===== config.mk =====
export PLATFORM = asap7
export DESIGN_NAME = memory_arbiter_flat
export DESIGN_NICKNAME = d
export VERILOG_FILES = /design/src/rtl/memory_arbiter_pkg.sv /design/src/rtl/memory_arbiter_if.sv /design/src/rtl/memory_arbiter_priority_select.sv /design/src/rtl/memory_arbiter.sv /design/src/flat_wrapper.sv
export SDC_FILE = /design/constraint.sdc
export NUM_CORES = 1
export LEC_CHECK = 0
export BUFFER_PORTS_ARGS = -buffer_cell BUFx2_ASAP7_75t_R
export CAP_MARGIN = 5
export CELL_PAD_IN_SITES_DETAIL_PLACEMENT = 1
export CELL_PAD_IN_SITES_GLOBAL_PLACEMENT = 1
export CORE_MARGIN = 1
export CORE_UTILIZATION = 30
export CORNER = TC
export DETAILED_ROUTE_END_ITERATION = 10
export PLACE_DENSITY_LB_ADDON = 0.1
export SYNTH_ARGS = -nofsm -noshare
export SYNTH_HDL_FRONTEND = slang
export SYNTH_SLANG_ARGS = --single-unit

===== constraint.sdc =====
# times in ps, capacitances in fF
create_clock -name Clk -period 300 [get_ports Clk]
set_input_delay 60 -clock Clk [delete_from_list [all_inputs] [get_ports Clk]]
set_output_delay 60 -clock Clk [all_outputs]
set_load 5 [all_outputs]

===== src/rtl/memory_arbiter_pkg.sv =====
// Shared definitions for the two-requester memory arbiter: FSM states,
// requester IDs and the active-low memory strobe levels.
package memory_arbiter_pkg;

    typedef enum logic [1:0] {
        S_Idle   = 2'd0,
        S_Access = 2'd1,
        S_Done   = 2'd2
    } state_t;

    localparam logic REQ_CPU = 1'b0;
    localparam logic REQ_LDR = 1'b1;

    localparam logic MEM_EN_ACTIVE = 1'b0;
    localparam logic MEM_EN_IDLE   = 1'b1;
    localparam logic MEM_WR_WRITE  = 1'b0;
    localparam logic MEM_WR_READ   = 1'b1;

    // Round-robin hand-off: after a grant the other requester is favoured.
    function automatic logic other_requester(input logic id);
        return ~id;
    endfunction

endpackage


===== src/rtl/memory_arbiter_if.sv =====
// Requester and memory-side signals of the arbiter; the arbiter takes the
// slave modport, the environment (requesters plus memory) the master modport.
interface memory_arbiter_if #(
    parameter int DataWidth = 16,
    parameter int AddrWidth = 8
);
    logic                 CPU_Req;
    logic                 CPU_Wr;
    logic [AddrWidth-1:0] CPU_Addr;
    logic [DataWidth-1:0] CPU_DIn;
    logic                 LDR_Req;
    logic                 LDR_Wr;
    logic [AddrWidth-1:0] LDR_Addr;
    logic [DataWidth-1:0] LDR_DIn;
    logic                 CPU_Ack;
    logic                 LDR_Ack;
    logic [DataWidth-1:0] RdData;
    logic                 MEM_En;
    logic                 MEM_Wr;
    logic [AddrWidth-1:0] MEM_Addr;
    logic [DataWidth-1:0] MEM_DIn;
    logic [DataWidth-1:0] MEM_DOut;
    logic                 Owner;
    logic                 Busy;

    modport slave (
        input  CPU_Req, CPU_Wr, CPU_Addr, CPU_DIn,
        input  LDR_Req, LDR_Wr, LDR_Addr, LDR_DIn,
        input  MEM_DOut,
        output CPU_Ack, LDR_Ack, RdData,
        output MEM_En, MEM_Wr, MEM_Addr, MEM_DIn,
        output Owner, Busy
    );

    modport master (
        output CPU_Req, CPU_Wr, CPU_Addr, CPU_DIn,
        output LDR_Req, LDR_Wr, LDR_Addr, LDR_DIn,
        output MEM_DOut,
        input  CPU_Ack, LDR_Ack, RdData,
        input  MEM_En, MEM_Wr, MEM_Addr, MEM_DIn,
        input  Owner, Busy
    );
endinterface


===== src/rtl/memory_arbiter_priority_select.sv =====
// Winner selection between CPU and loader requests. Fixed CPU priority by
// default; ARB_ROUND_ROBIN_EN makes rr_ptr (the favoured requester) break ties.
module arb_priority_select
    import memory_arbiter_pkg::*;
(
    input  logic cpu_req,
    input  logic ldr_req,
    input  logic rr_ptr,
    output logic winner,
    output logic valid
);

    // Combinational tie-break and single-request pass-through
    always_comb begin
        winner = REQ_CPU;
        valid  = cpu_req | ldr_req;
        if (cpu_req && ldr_req) begin
`ifdef ARB_ROUND_ROBIN_EN
            winner = rr_ptr;
`else
            winner = REQ_CPU;
`endif
        end else if (ldr_req) begin
            winner = REQ_LDR;
        end else begin
            winner = REQ_CPU;
        end
    end

`ifndef ARB_ROUND_ROBIN_EN
    logic unused_ptr_s;
    assign unused_ptr_s = rr_ptr;
`endif

endmodule


===== src/rtl/memory_arbiter.sv =====
// Two-requester single-port memory arbiter: Idle -> Access -> Done, one
// access per three cycles. Optional macro ARB_ROUND_ROBIN_EN enables fair ties.
module memory_arbiter
    import memory_arbiter_pkg::*;
#(
    parameter int DataWidth = 16,
    parameter int AddrWidth = 8
) (
    input logic              Clk,
    input logic              Reset,
    memory_arbiter_if.slave  bus
);

    state_t               state_r;
    state_t               state_nxt_s;
    logic                 grant_winner_s;
    logic                 grant_valid_s;
    logic                 rr_ptr_s;
    logic                 cpu_ack_r;
    logic                 ldr_ack_r;
    logic                 mem_en_r;
    logic                 mem_wr_r;
    logic                 owner_r;
    logic                 busy_r;
    logic [AddrWidth-1:0] mem_addr_r;
    logic [DataWidth-1:0] mem_din_r;
    logic [DataWidth-1:0] rd_data_r;

    arb_priority_select u_sel (
        .cpu_req (bus.CPU_Req),
        .ldr_req (bus.LDR_Req),
        .rr_ptr  (rr_ptr_s),
        .winner  (grant_winner_s),
        .valid   (grant_valid_s)
    );

`ifdef ARB_ROUND_ROBIN_EN
    logic rr_ptr_r;

    // Favoured requester for the next tie; handed over on every grant
    always_ff @(posedge Clk or negedge Reset) begin
        if (!Reset) begin
            rr_ptr_r <= REQ_CPU;
        end else if (state_r == S_Idle && grant_valid_s) begin
            rr_ptr_r <= other_requester(grant_winner_s);
        end
    end
    assign rr_ptr_s = rr_ptr_r;
`else
    assign rr_ptr_s = REQ_CPU;
`endif

    // State register
    always_ff @(posedge Clk or negedge Reset) begin
        if (!Reset) begin
            state_r <= S_Idle;
        end else begin
            state_r <= state_nxt_s;
        end
    end

    // Next-state logic
    always_comb begin
        state_nxt_s = S_Idle;
        case (state_r)
            S_Idle: begin
                if (grant_valid_s) begin
                    state_nxt_s = S_Access;
                end else begin
                    state_nxt_s = S_Idle;
                end
            end
            S_Access: state_nxt_s = S_Done;
            S_Done:   state_nxt_s = S_Idle;
            default:  state_nxt_s = S_Idle;
        endcase
    end

    // Registered outputs: request latch at grant, memory strobes, read capture, Ack
    always_ff @(posedge Clk or negedge Reset) begin
        if (!Reset) begin
            cpu_ack_r  <= 1'b0;
            ldr_ack_r  <= 1'b0;
            mem_en_r   <= MEM_EN_IDLE;
            mem_wr_r   <= MEM_WR_READ;
            mem_addr_r <= '0;
            mem_din_r  <= '0;
            rd_data_r  <= '0;
            owner_r    <= REQ_CPU;
            busy_r     <= 1'b0;
        end else begin
            cpu_ack_r <= 1'b0;
            ldr_ack_r <= 1'b0;
            mem_en_r  <= MEM_EN_IDLE;
            mem_wr_r  <= MEM_WR_READ;
            case (state_r)
                S_Idle: begin
                    if (grant_valid_s) begin
                        owner_r  <= grant_winner_s;
                        busy_r   <= 1'b1;
                        mem_en_r <= MEM_EN_ACTIVE;
                        if (grant_winner_s == REQ_LDR) begin
                            mem_wr_r   <= bus.LDR_Wr;
                            mem_addr_r <= bus.LDR_Addr;
                            mem_din_r  <= bus.LDR_DIn;
                        end else begin
                            mem_wr_r   <= bus.CPU_Wr;
                            mem_addr_r <= bus.CPU_Addr;
                            mem_din_r  <= bus.CPU_DIn;
                        end
                    end
                end
                S_Access: begin
                    // mem_wr_r still holds this access's direction here
                    if (mem_wr_r == MEM_WR_READ) begin
                        rd_data_r <= bus.MEM_DOut;
                    end
                    if (owner_r == REQ_LDR) begin
                        ldr_ack_r <= 1'b1;
                    end else begin
                        cpu_ack_r <= 1'b1;
                    end
                end
                S_Done:  busy_r <= 1'b0;
                default: busy_r <= 1'b0;
            endcase
        end
    end

    assign bus.CPU_Ack  = cpu_ack_r;
    assign bus.LDR_Ack  = ldr_ack_r;
    assign bus.RdData   = rd_data_r;
    assign bus.MEM_En   = mem_en_r;
    assign bus.MEM_Wr   = mem_wr_r;
    assign bus.MEM_Addr = mem_addr_r;
    assign bus.MEM_DIn  = mem_din_r;
    assign bus.Owner    = owner_r;
    assign bus.Busy     = busy_r;

endmodule


===== src/flat_wrapper.sv =====
// flat-port wrapper written by rule: the top's interface ports become plain ports
module memory_arbiter_flat import memory_arbiter_pkg::*;
#(
    parameter int DataWidth = 16,
    parameter int AddrWidth = 8
)
  (Clk, Reset, bus_CPU_Req, bus_CPU_Wr, bus_CPU_Addr, bus_CPU_DIn, bus_LDR_Req, bus_LDR_Wr, bus_LDR_Addr, bus_LDR_DIn, bus_MEM_DOut, bus_CPU_Ack, bus_LDR_Ack, bus_RdData, bus_MEM_En, bus_MEM_Wr, bus_MEM_Addr, bus_MEM_DIn, bus_Owner, bus_Busy);
  memory_arbiter_if #(.DataWidth(DataWidth), .AddrWidth(AddrWidth)) bus_i ();
  input logic Clk;
  input logic Reset;
  input wire logic [$bits(bus_i.CPU_Req)-1:0] bus_CPU_Req;
  input wire logic [$bits(bus_i.CPU_Wr)-1:0] bus_CPU_Wr;
  input wire logic [$bits(bus_i.CPU_Addr)-1:0] bus_CPU_Addr;
  input wire logic [$bits(bus_i.CPU_DIn)-1:0] bus_CPU_DIn;
  input wire logic [$bits(bus_i.LDR_Req)-1:0] bus_LDR_Req;
  input wire logic [$bits(bus_i.LDR_Wr)-1:0] bus_LDR_Wr;
  input wire logic [$bits(bus_i.LDR_Addr)-1:0] bus_LDR_Addr;
  input wire logic [$bits(bus_i.LDR_DIn)-1:0] bus_LDR_DIn;
  input wire logic [$bits(bus_i.MEM_DOut)-1:0] bus_MEM_DOut;
  output wire logic [$bits(bus_i.CPU_Ack)-1:0] bus_CPU_Ack;
  output wire logic [$bits(bus_i.LDR_Ack)-1:0] bus_LDR_Ack;
  output wire logic [$bits(bus_i.RdData)-1:0] bus_RdData;
  output wire logic [$bits(bus_i.MEM_En)-1:0] bus_MEM_En;
  output wire logic [$bits(bus_i.MEM_Wr)-1:0] bus_MEM_Wr;
  output wire logic [$bits(bus_i.MEM_Addr)-1:0] bus_MEM_Addr;
  output wire logic [$bits(bus_i.MEM_DIn)-1:0] bus_MEM_DIn;
  output wire logic [$bits(bus_i.Owner)-1:0] bus_Owner;
  output wire logic [$bits(bus_i.Busy)-1:0] bus_Busy;
  assign bus_i.CPU_Req = bus_CPU_Req;
  assign bus_i.CPU_Wr = bus_CPU_Wr;
  assign bus_i.CPU_Addr = bus_CPU_Addr;
  assign bus_i.CPU_DIn = bus_CPU_DIn;
  assign bus_i.LDR_Req = bus_LDR_Req;
  assign bus_i.LDR_Wr = bus_LDR_Wr;
  assign bus_i.LDR_Addr = bus_LDR_Addr;
  assign bus_i.LDR_DIn = bus_LDR_DIn;
  assign bus_i.MEM_DOut = bus_MEM_DOut;
  assign bus_CPU_Ack = bus_i.CPU_Ack;
  assign bus_LDR_Ack = bus_i.LDR_Ack;
  assign bus_RdData = bus_i.RdData;
  assign bus_MEM_En = bus_i.MEM_En;
  assign bus_MEM_Wr = bus_i.MEM_Wr;
  assign bus_MEM_Addr = bus_i.MEM_Addr;
  assign bus_MEM_DIn = bus_i.MEM_DIn;
  assign bus_Owner = bus_i.Owner;
  assign bus_Busy = bus_i.Busy;
  memory_arbiter #(.DataWidth(DataWidth), .AddrWidth(AddrWidth)) u_core (.Clk(Clk), .Reset(Reset), .bus(bus_i));
endmodule

==> results of run 1 <==
placed cells by master, fill, tap and decap left out:
cell type and count:
BUFx3 7, OR2x2 1, BUFx6f 2, OA211x2 25, INVx1 51, DFFASRHQNx1 48
BUFx10 2, BUFx8 1, BUFx2 115, AND2x2 2, BUFx4 5, AOI21x1 24
OA21x2 17, OR3x1 1, AND3x1 3, TIEHIx1 48, NAND2x1 48, INVx2 1
AO21x1 3, OR4x1 16
power by group through the flow:
stage	registers (mW)	logic, mW	clock network [mW]
finish	0.391	0.625	0.128
floorplan	0.392	0.492	0
global route	0.398	0.658	0.135
CTS	0.392	0.634	0.131
global placement	0.398	0.630	0
detailed placement	0.398	0.633	0
cells by family (layout without fill, tap and decap cells):
kind of cell	after synthesis	after routing	share of synthesized area, %
and+or+nand+nor	71	71	17.6
DFF	48	48	49.8
AOI/OAI and AO/OA	69	69	21.1
buffers and inverters	72	184	11.4
other	1	48	0.120
per-layer routing:
layer	global-route usage, %	up-vias	part of all wire (%)
M7	0	-	0
M6	0	0	0
M5	2.21	0	5.0
M4	3.52	63	12
M3	13.1	179	47
M2	12.9	1489	35
M1	-	1107	-
final cells by class:
type | instances | area, µm²
fill | 813 | 68.9
sequential | 48 | 18.2
multi-input combinational | 140 | 14.2
timing repair buffer | 124 | 9.29
tap | 80 | 2.33
inverter | 52 | 2.29
tie | 48 | 2.10
clock buffer | 8 | 1.09
synth_stat cells:
library cell  count
INVx1            51
DFFASRHQNx1      48
NAND2x1          48
OA211x2          25
AOI21x1          24
OA21x2           17
OR4x1            16
BUFx2            12
BUFx6f            4
AND3x1            3
AO21x1            3
AND2x2            2
BUFx3             2
BUFx4f            2
INVx2             1
OR2x2             1
OR3x1             1
TIEHIx1           1
worst max path at each step:
stage | cells past startpoint | slack, ps | end | start
2_1_floorplan | 5 | 65 | u_core.bus.MEM_Addr[0]$_DFFE_PN0P_ | u_core.state_r[1]$_DFF_PN0_
3_3_place_gp | 4 | 43 | u_core.bus.RdData[12]$_DFFE_PN0P_ | u_core.state_r[0]$_DFF_PN0_
3_5_place_dp | 5 | 40 | u_core.bus.MEM_DIn[2]$_DFFE_PN0P_ | bus_CPU_Req
4_1_cts | 4 | 41 | u_core.bus.RdData[12]$_DFFE_PN0P_ | u_core.state_r[0]$_DFF_PN0_
5_1_grt | 4 | 31 | u_core.bus.RdData[6]$_DFFE_PN0P_ | u_core.state_r[0]$_DFF_PN0_
6_report | 4 | 40 | u_core.bus.RdData[12]$_DFFE_PN0P_ | u_core.state_r[0]$_DFF_PN0_
state kept, by name (all words and copies together) (netlist names):
signal,count
u_core.bus.Busy,1
u_core.bus.CPU_Ack,1
u_core.bus.LDR_Ack,1
u_core.bus.MEM_Addr,8
u_core.bus.MEM_DIn,16
u_core.bus.MEM_En,1
u_core.bus.MEM_Wr,1
u_core.bus.Owner,1
u_core.bus.RdData,16
u_core.state_r,2
metrics by stage:
stage | std cells | area [µm²] | util (%) | hold slack [ps]
global route | 500 | 49.5 | 41.8 | 9.83
detailed placement | 492 | 48.4 | 40.8 | 58.5
CTS | 500 | 49.5 | 41.8 | 10.7
global placement | 492 | 48.4 | 40.8 | 57.9
floorplan | 308 | 38.6 | - | 33.3
finish | 500 | 49.5 | 41.8 | 9.17
==> metrics.cfg, run 1 <==
[timing]
report.final.hold_viol_count = 0
rsz0062_at_grt = false
setup_viol = 0
setup_tns_ps = 0
period_needed_ps = 260
max-slew-margin-rel_pct = 63.5
max_freq_mhz = 3850
fin_ws_ps = 40.0
min_period_over_period_pct = 86.7
fin_skew_ps = 3.14
tightest_slew_ps = 117
maxSlewViolCount = 0

[floorplanning]
rows = 40
ioPinCount = 116
core_area_um2 = 118
initial_core_util_pct = 30.9
die_y_um = 13.0
dieArea_um2 = 170
die_w_um = 13.0

[synth]
syn-instance-count = 261
ys_types = 18
syn_area_um2 = 36.6
yosysTopAreaCell = DFFASRHQNx1
yosysSeqAreaShare_pct = 49.8
yosysWarnings = 1
avgSynthCellArea_um2 = 0.140
ys_top_cells_by_area = DFFASRHQNx1 (50%), NAND2x1 (11%), OA211x2 (8.0%)
yosysTopAreaCellShare_pct = 49.8
synth.ff_latch_count = 48

[placed_design]
portBuffers = 115
gp_congestion = 0.512
post-place-ws_ps = 39.9
dp_hpwl_um = 700

[critical_path]
r2r_start = u_core.state_r[0]$_DFF_PN0_
crit_family = simple AND/OR/NAND/NOR gates
reg2reg_slack_ps = 40
cp_data_arrival_time_ps = 301
max_stage_delay_ps = 74
crit_buf_inv = 2
path_max_fanout = 18
rr_worst_depth = 4
critPathSlowestCell = AND3x1
r2r-end = u_core.bus.RdData[12]$_DFFE_PN0P_
worstSetupPathType = reg -> reg
end_kind = flip-flop
path_cells = BUFx3 -> INVx1 -> AND3x1 -> OA21x2
start_kind = flip-flop
required_ps = 341

[global_routing]
grt_max_degree = 51
grt_pass1_vias = 2932
grt_remaining_overflow = 0
grt.total_usage_pct = 6.45
grt_pass1_wl_um = 1380

[drt]
dr.pass1.iters = 3
drt_iter0_drc = 52
routed_wl_um = 875
wl_per_cell_um = 1.75
viasPerCell = 5.68
m4WireLength_um = 108
m3WireLength_um = 412
drc_errors = 0
antenna_left = 0
num_vias = 2838
wl_m2_um = 309

[clock_tree]
clkLatencyLatePin_ps = 57
clkTransAtPathRegs_ps = 26
clockBufferDepth = 2
root_buffer = BUFx4
cts_resized = 0
numCtsBuffers = 5
cts_tree = built
cts_setup_buffers = 0
hold_buffers = 0
htreeDepth = 2
cts.sinks = 48

[power]
power_frac_seq_pct = 34.1
total_power_mw = 1.14
swShare_pct = 42.9
power_leakage_nw = 31.7
p_switching_mw = 0.491
peakVddDrop_mv = 7.89
cellPowerDensity_mw_per_mm2 = 23100
comb_power_share_pct = 54.7
clkPwrFrac_pct = 11.2
p_int_mw = 0.653

[layout]
diodes = 0
syn2layout_area_growth_pct = 35.3
finalNetCount = 489
drive_gt1_share_pct = 42.4

[outcome]
status = finished clean

[min_path]
hp-class = in -> async

[run]
maxCapViolCount = 0

Note: power is estimated with default switching activity, not from simulation.
==> inputs of run 2 (changes only) <==
--- a/config.mk
+++ b/config.mk
@@ -9,8 +9,9 @@
 export CAP_MARGIN = 5
 export CELL_PAD_IN_SITES_DETAIL_PLACEMENT = 1
 export CELL_PAD_IN_SITES_GLOBAL_PLACEMENT = 1
+export CORE_ASPECT_RATIO = 1.1
 export CORE_MARGIN = 1
-export CORE_UTILIZATION = 30
+export CORE_UTILIZATION = 38
 export CORNER = TC
 export DETAILED_ROUTE_END_ITERATION = 10
 export PLACE_DENSITY_LB_ADDON = 0.1
==> metrics.cfg, run 2 (synthesis results as in run 1) <==
[outcome]
status = finished clean  ; unchanged

[layout]
drive_gt1_share_pct = 42.4  ; unchanged
syn2layout_area_growth_pct = 33.4  ; was 35.3%
final_common_cell = BUFx2  ; unchanged
final_area_um2 = 48.8  ; was 49.5 µm²
diodes = 0  ; unchanged
final_cell_mix = BUFx2 (120), INVx1 (51), NAND2x1 (48), DFFASRHQNx1 (48), TIEHIx1 (48)  ; was BUFx2 (115), INVx1 (51), NAND2x1 (48), DFFASRHQNx1 (48), TIEHIx1 (48)
fin_cells = 494  ; was 500
finalNetCount = 489  ; unchanged
postLayoutCoreUtil_pct = 52.6  ; was 41.8%

[critical_path]
cpMostUsedCell = OA211x2
path_cells = OA211x2 -> OA211x2 -> AOI21x1  ; was BUFx3 -> INVx1 -> AND3x1 -> OA21x2
path_max_fanout = 27  ; was 18
max_stage_delay_ps = 76  ; was 74 ps
end_kind = flip-flop  ; unchanged
critPathSlowestCell = OA211x2  ; was AND3x1
required_ps = 339  ; was 341 ps
worstSetupPathType = reg -> reg  ; unchanged
start_kind = flip-flop  ; unchanged
cp_data_arrival_time_ps = 285  ; was 301 ps

[drt]
routed_wl_um = 847  ; was 875 µm
viasPerCell = 5.76  ; was 5.68
antenna_left = 0  ; unchanged
dr.pass1.iters = 3  ; unchanged
drc_errors = 0  ; unchanged
drt_iter0_drc = 54  ; was 52
wl_per_cell_um = 1.71  ; was 1.75 µm
num_vias = 2847  ; was 2838

[floorplanning]
core_area_um2 = 92.8  ; was 118 µm²
ioPinCount = 116  ; unchanged
die_w_um = 11.4  ; was 13.0 µm
dieArea_um2 = 139  ; was 170 µm²
initial_core_util_pct = 39.4  ; was 30.9%
die_y_um = 12.3  ; was 13.0 µm
rows = 37  ; was 40

[clock_tree]
cts_setup_buffers = 0  ; unchanged
root_buffer = BUFx2  ; was BUFx4
clockBufferDepth = 2  ; unchanged
htreeDepth = 2  ; unchanged
numCtsBuffers = 5  ; unchanged
hold_buffers = 0  ; unchanged
cts_resized = 0  ; unchanged
clkLatencyLatePin_ps = 59  ; was 57 ps
cts_tree = built  ; unchanged
cts.sinks = 48  ; unchanged
clkTransAtPathRegs_ps = 49  ; was 26 ps

[power]
total_power_mw = 1.10  ; was 1.14 mW
peakVddDrop_mv = 5.34  ; was 7.89 mV
power_leakage_nw = 30.8  ; was 31.7 nW
cellPowerDensity_mw_per_mm2 = 22600  ; was 23100 mW/mm²

[placed_design]
post-place-ws_ps = 48.7  ; was 39.9 ps
dp.cells = 486  ; was 492
dpl_cell_area_um2 = 48.1  ; was 48.4 µm²
dp_hpwl_um = 679  ; was 700 µm
gp_congestion = 0.520  ; was 0.512
portBuffers = 115  ; unchanged

[global_routing]
busiest_layer = M3  ; unchanged
grt_pass1_vias = 2911  ; was 2932
grt.total_usage_pct = 7.55  ; was 6.45%
m4_usage_pct = 4.08  ; was 3.52%
use_m3_pct = 15.3  ; was 13.1%
grtUsagem2_pct = 14.9  ; was 12.9%
grt_remaining_overflow = 0  ; unchanged
grt_pass1_wl_um = 1340  ; was 1380 µm
grt_max_degree = 51  ; unchanged

[timing]
tightest_slew_ps = 138  ; was 117 ps
maxSlewViolCount = 0  ; unchanged
max_freq_mhz = 4060  ; was 3850 MHz
setup_viol = 0  ; unchanged
report.final.hold_viol_count = 0  ; unchanged
max-slew-margin-rel_pct = 56.8  ; was 63.5%
fin_skew_ps = 6.26  ; was 3.14 ps
fin_ws_ps = 53.7  ; was 40.0 ps
hold_ws_ps = 1.64  ; was 9.17 ps
setup_tns_ps = 0  ; unchanged
period_needed_ps = 246  ; was 260 ps
min_period_over_period_pct = 82.1  ; was 86.7%
rsz0062_at_grt = false  ; unchanged

[min_path]
hp-class = in -> async  ; unchanged

[run]
maxCapViolCount = 0  ; unchanged

run 2: area by class of cell:
type	count	area, µm²
tie cells	48	2.10
well taps	74	2.16
repair buffers	124	9.23
multi-input cells	140	14.2
clock buffers	5	0.365
inverters	52	2.29
flip-flops and latches	48	18.2
fillers	723	44.0
clock inverters	3	0.277
run 2: where the power goes:
group          switching, mW  leakage (nW)  internal (mW)
Clock                 0.0668         0.674         0.0227
Sequential            0.0547          8.81          0.334
Combinational          0.375          21.3          0.248
Total                  0.496          30.8          0.605
run 2: path summary, 6_finish.rpt:
path,start,to,slack [ps],depth (start not counted)
worst max-delay path,u_core.state_r[0]$_DFF_PN0_,u_core.bus.MEM_DIn[15]$_DFFE_PN0P_,54,3
worst min-delay path,Reset,u_core.bus.RdData[6]$_DFFE_PN0P_,2,1
worst max register to register,u_core.state_r[0]$_DFF_PN0_,u_core.bus.MEM_DIn[15]$_DFFE_PN0P_,54,3
worst min register to register,u_core.bus.MEM_DIn[1]$_DFFE_PN0P_,u_core.bus.MEM_DIn[1]$_DFFE_PN0P_,55,1
max in group asynchronous,Reset,u_core.bus.RdData[12]$_DFFE_PN0P_,209,2
min in group Clk,bus_CPU_DIn[12],u_core.bus.MEM_DIn[12]$_DFFE_PN0P_,29,4
run 2: critical path, delay by kind of cell, from the launching register on:
kind	cells	cell delay (ps)
AO/OA/AOI/OAI	3	150
flip-flops	1	75
run 2: per-layer routing:
| layer | routed length [µm] | part of all wire [%] | up-vias |
|---|---|---|---|
| M1 | - | - | 1107 |
| M2 | 287 | 34 | 1518 |
| M3 | 409 | 48 | 165 |
| M4 | 102 | 12 | 57 |
| M5 | 47 | 5.5 | 0 |
| M6 | 0 | 0 | 0 |
| M7 | 0 | 0 | - |
==> inputs of run 3 (changes only) <==
--- a/config.mk
+++ b/config.mk
@@ -5,13 +5,14 @@
 export SDC_FILE = /design/constraint.sdc
 export NUM_CORES = 1
 export LEC_CHECK = 0
+export ABC_AREA = 1
 export BUFFER_PORTS_ARGS = -buffer_cell BUFx2_ASAP7_75t_R
 export CAP_MARGIN = 5
 export CELL_PAD_IN_SITES_DETAIL_PLACEMENT = 1
 export CELL_PAD_IN_SITES_GLOBAL_PLACEMENT = 1
 export CORE_ASPECT_RATIO = 1.1
 export CORE_MARGIN = 1
-export CORE_UTILIZATION = 38
+export CORE_UTILIZATION = 39
 export CORNER = TC
 export DETAILED_ROUTE_END_ITERATION = 10
 export PLACE_DENSITY_LB_ADDON = 0.1
==> constraint.sdc (replaced) <==
# times in ps, capacitances in fF
create_clock -name Clk -period 250 [get_ports Clk]
set_input_delay 50 -clock Clk [delete_from_list [all_inputs] [get_ports Clk]]
set_output_delay 50 -clock Clk [all_outputs]
set_load 5 [all_outputs]
==> metrics.cfg, run 3 <==
[synth]
synth_top_flop_cell = DFFASRHQNx1  ; unchanged
synthXorXnorAreaFrac_pct = 0  ; unchanged
synthArstFlopShare_pct = 100  ; unchanged
synthAdderAreaFrac_pct = 0  ; unchanged
synthSimpleGateAreaFrac_pct = 8.48  ; was 17.6%
syn-instance-count = 274  ; was 261
yosysTopAreaCell = DFFASRHQNx1  ; unchanged
synth_compound_area_share_pct = 32.2  ; was 21.1%
synthTopCellsByCount = AOI21x1 (74), INVx1 (63), DFFASRHQNx1 (48)  ; was INVx1 (51), DFFASRHQNx1 (48), NAND2x1 (48)
ys_types = 19  ; was 18
syn_area_um2 = 38.8  ; was 36.6 µm²
yosysSeqAreaShare_pct = 46.8  ; was 49.8%
yosysTopAreaCellShare_pct = 46.8  ; was 49.8%
ys_top_cells_by_area = DFFASRHQNx1 (47%), AOI21x1 (22%), OAI21x1 (9.6%)  ; was DFFASRHQNx1 (50%), NAND2x1 (11%), OA211x2 (8.0%)
yosysWarnings = 1  ; unchanged
avgSynthCellArea_um2 = 0.142  ; was 0.140 µm²
yosysMostFrequentCell = AOI21x1  ; was INVx1
synth.ff_latch_count = 48  ; unchanged
synth_comb_area_leader = compound AO/OA/AOI/OAI gates  ; unchanged

[layout]
diodes = 0  ; unchanged
syn2layout_area_growth_pct = 35.5  ; was 33.4%
fin_cells = 527  ; was 494
drive_gt1_share_pct = 39.9  ; was 42.4%
final_common_cell = BUFx2  ; unchanged
final_area_um2 = 52.6  ; was 48.8 µm²
finalNetCount = 520  ; was 489
postLayoutCoreUtil_pct = 54.3  ; was 52.6%
fill_cells = 750  ; was 723
final_cell_mix = BUFx2 (131), AOI21x1 (74), INVx1 (63)  ; was BUFx2 (120), INVx1 (51), NAND2x1 (48), DFFASRHQNx1 (48), TIEHIx1 (48)

[power]
cellPowerDensity_mw_per_mm2 = 26600  ; was 22600 mW/mm²
peakVddDrop_mv = 7.29  ; was 5.34 mV
power_leakage_nw = 33.2  ; was 30.8 nW

[drt]
top_layer_used = M5  ; unchanged
routed_wl_um = 845  ; was 847 µm
m4WireLength_um = 64  ; was 102 µm
drc_errors = 0  ; unchanged
viasPerCell = 5.52  ; was 5.76
num_vias = 2908  ; was 2847
antenna_left = 0  ; unchanged
wl_per_cell_um = 1.60  ; was 1.71 µm
wl_m2_um = 306  ; was 287 µm
drt_iter0_drc = 47  ; was 54
m3WireLength_um = 418  ; was 409 µm
dr.pass1.iters = 2  ; was 3

[min_path]
hp-class = in -> reg  ; was in -> async
hold_start = bus_MEM_DOut[12]
min_to = u_core.bus.RdData[12]$_DFFE_PN0P_
hold_depth = 3

[critical_path]
worstSetupPathType = reg -> out  ; was reg -> reg
r2r-end = u_core.bus.MEM_DIn[15]$_DFFE_PN0P_  ; unchanged
max_stage_delay_ps = 76  ; about the same
rr_worst_depth = 4  ; was 3
reg2reg_slack_ps = 34  ; was 54 ps
cp_data_arrival_time_ps = 185  ; was 285 ps
path_max_fanout = 3  ; was 27
critPathSlowestCell = DFFASRHQNx1  ; was OA211x2
r2r_start = u_core.state_r[1]$_DFF_PN0_  ; was u_core.state_r[0]$_DFF_PN0_
path_cells = INVx1 -> BUFx2  ; was OA211x2 -> OA211x2 -> AOI21x1
end_kind = output pin  ; was flip-flop
required_ps = 200  ; was 339 ps
start_kind = flip-flop  ; unchanged

[floorplanning]
initial_core_util_pct = 40.1  ; was 39.4%
rows = 38  ; was 37
ioPinCount = 116  ; unchanged
die_y_um = 12.5  ; was 12.3 µm
die_w_um = 11.5  ; was 11.4 µm
dieArea_um2 = 144  ; was 139 µm²
core_area_um2 = 97.0  ; was 92.8 µm²

[timing]
rsz0062_at_grt = false  ; unchanged
hold_ws_ps = 1.94  ; was 1.64 ps
fin_skew_ps = 4.48  ; was 6.26 ps
period_needed_ps = 235
maxSlewViolCount = 0  ; unchanged
max_freq_mhz = 4250
setup_viol = 0  ; unchanged
min_period_over_period_pct = 94.2
tightest_slew_ps = 93.6  ; was 138 ps
setup_tns_ps = 0  ; unchanged
max-slew-margin-rel_pct = 70.7  ; was 56.8%
report.final.hold_viol_count = 0  ; unchanged

[global_routing]
grt.total_usage_pct = 7.45  ; was 7.55%
grt_pass1_wl_um = 1390  ; was 1340 µm
grt_remaining_overflow = 0  ; unchanged
grt_max_degree = 27  ; was 51
grt_pass1_vias = 3074  ; was 2911

[run]
maxCapViolCount = 0  ; unchanged

[clock_tree]
clkTransAtPathRegs_ps = 42  ; was 49 ps
htreeDepth = 2  ; unchanged
numCtsBuffers = 5  ; unchanged
cts.sinks = 48  ; unchanged
clkLatencyLatePin_ps = 56  ; was 59 ps
cts_tree = built  ; unchanged
clockBufferDepth = 2  ; unchanged
root_buffer = BUFx2  ; unchanged

[placed_design]
dpl_cell_area_um2 = 50.8  ; was 48.1 µm²
portBuffers = 115  ; unchanged
dp.cells = 507  ; was 486
dp_hpwl_um = 681  ; was 679 µm
gp_congestion = 0.511  ; was 0.520

[outcome]
status = finished clean  ; unchanged

-- run 3: cell count changes after synthesis, moves of 3 or more --
cell	before	now
AND2x2	2	26
OA211x2	25	0
AOI21x1	24	74
OA21x2	17	0
NAND2x1	48	1
OAI21x1	0	32
NAND2x2	0	4
NOR2x1	0	3
AO21x1	3	0
INVx1	51	63
OR4x1	16	0
-- run 3: worst max path at each step --
stage	start	endpoint	slack, ps	depth (start not counted)
after global placement	bus_LDR_Req	u_core.bus.MEM_Wr$_DFF_PN1_	37	6
after global routing	u_core.bus.Owner$_DFFE_PN0P_	bus_Owner	6	2
after floorplan	u_core.state_r[1]$_DFF_PN0_	u_core.bus.MEM_Addr[0]$_DFFE_PN0P_	31	6
after CTS	u_core.bus.Owner$_DFFE_PN0P_	bus_Owner	6	2
after detailed placement	u_core.state_r[1]$_DFF_PN0_	u_core.bus.MEM_Wr$_DFF_PN1_	35	4
final	u_core.bus.Owner$_DFFE_PN0P_	bus_Owner	15	2
-- run 3: cell families after synthesis --
family / count (synthesis)
AOI/OAI and AO/OA: 107
and+or+nand+nor: 35
other: 1
buffers and inverters: 83
DFF: 48
-- run 3: metal layers --
metal  track usage [%]  up-vias
M4                2.84       65
M5                2.89        0
M3                15.7      150
M1                   -     1150
M2                15.0     1543
M7                   0        -
M6                   0        0
-- run 3: through the flow --
| stage | setup WS (ps) | power [mW] |
|---|---|---|
| after floorplan | 31.4 | 1.11 |
| after global routing | 5.74 | 1.46 |
| after global placement | 37.3 | 1.27 |
| after detailed placement | 34.9 | 1.28 |
| final | 14.6 | 1.40 |
| after CTS | 6.31 | 1.41 |
-- run 3: critical path, delay by kind of cell (launching register included) --
kind / cells / cell delay [ps]
flip-flops: 1 / 76
buffers and inverters: 2 / 52
-- run 3: final cells by class --
type                    count  area (µm²)  area share (%)
well taps                  76        2.22            4.21
clock buffers               8       0.948            1.80
multi-input cells         142        15.8            30.0
repair buffers            138        10.3            19.6
tie cells                  48        2.10            3.99
inverters                  67        3.08            5.85
flip-flops and latches     48        18.2            34.6
-- run 3: timing repair --
item	in CTS	in global routing
hold buffers	1	10
gates resized for setup	0	0
setup endpoints to repair	0	1
hold endpoints to repair	14	10
setup buffers	0	1
-- run 3: where the power goes --
| group | leakage (nW) | switching (mW) | total (mW) | internal [mW] |
|---|---|---|---|---|
| combinational | 23.5 | 0.571 | 0.826 | 0.255 |
| sequential | 8.52 | 0.0381 | 0.434 | 0.396 |
| clock | 1.19 | 0.0714 | 0.139 | 0.0672 |
| total | 33.2 | 0.680 | 1.40 | 0.718 |
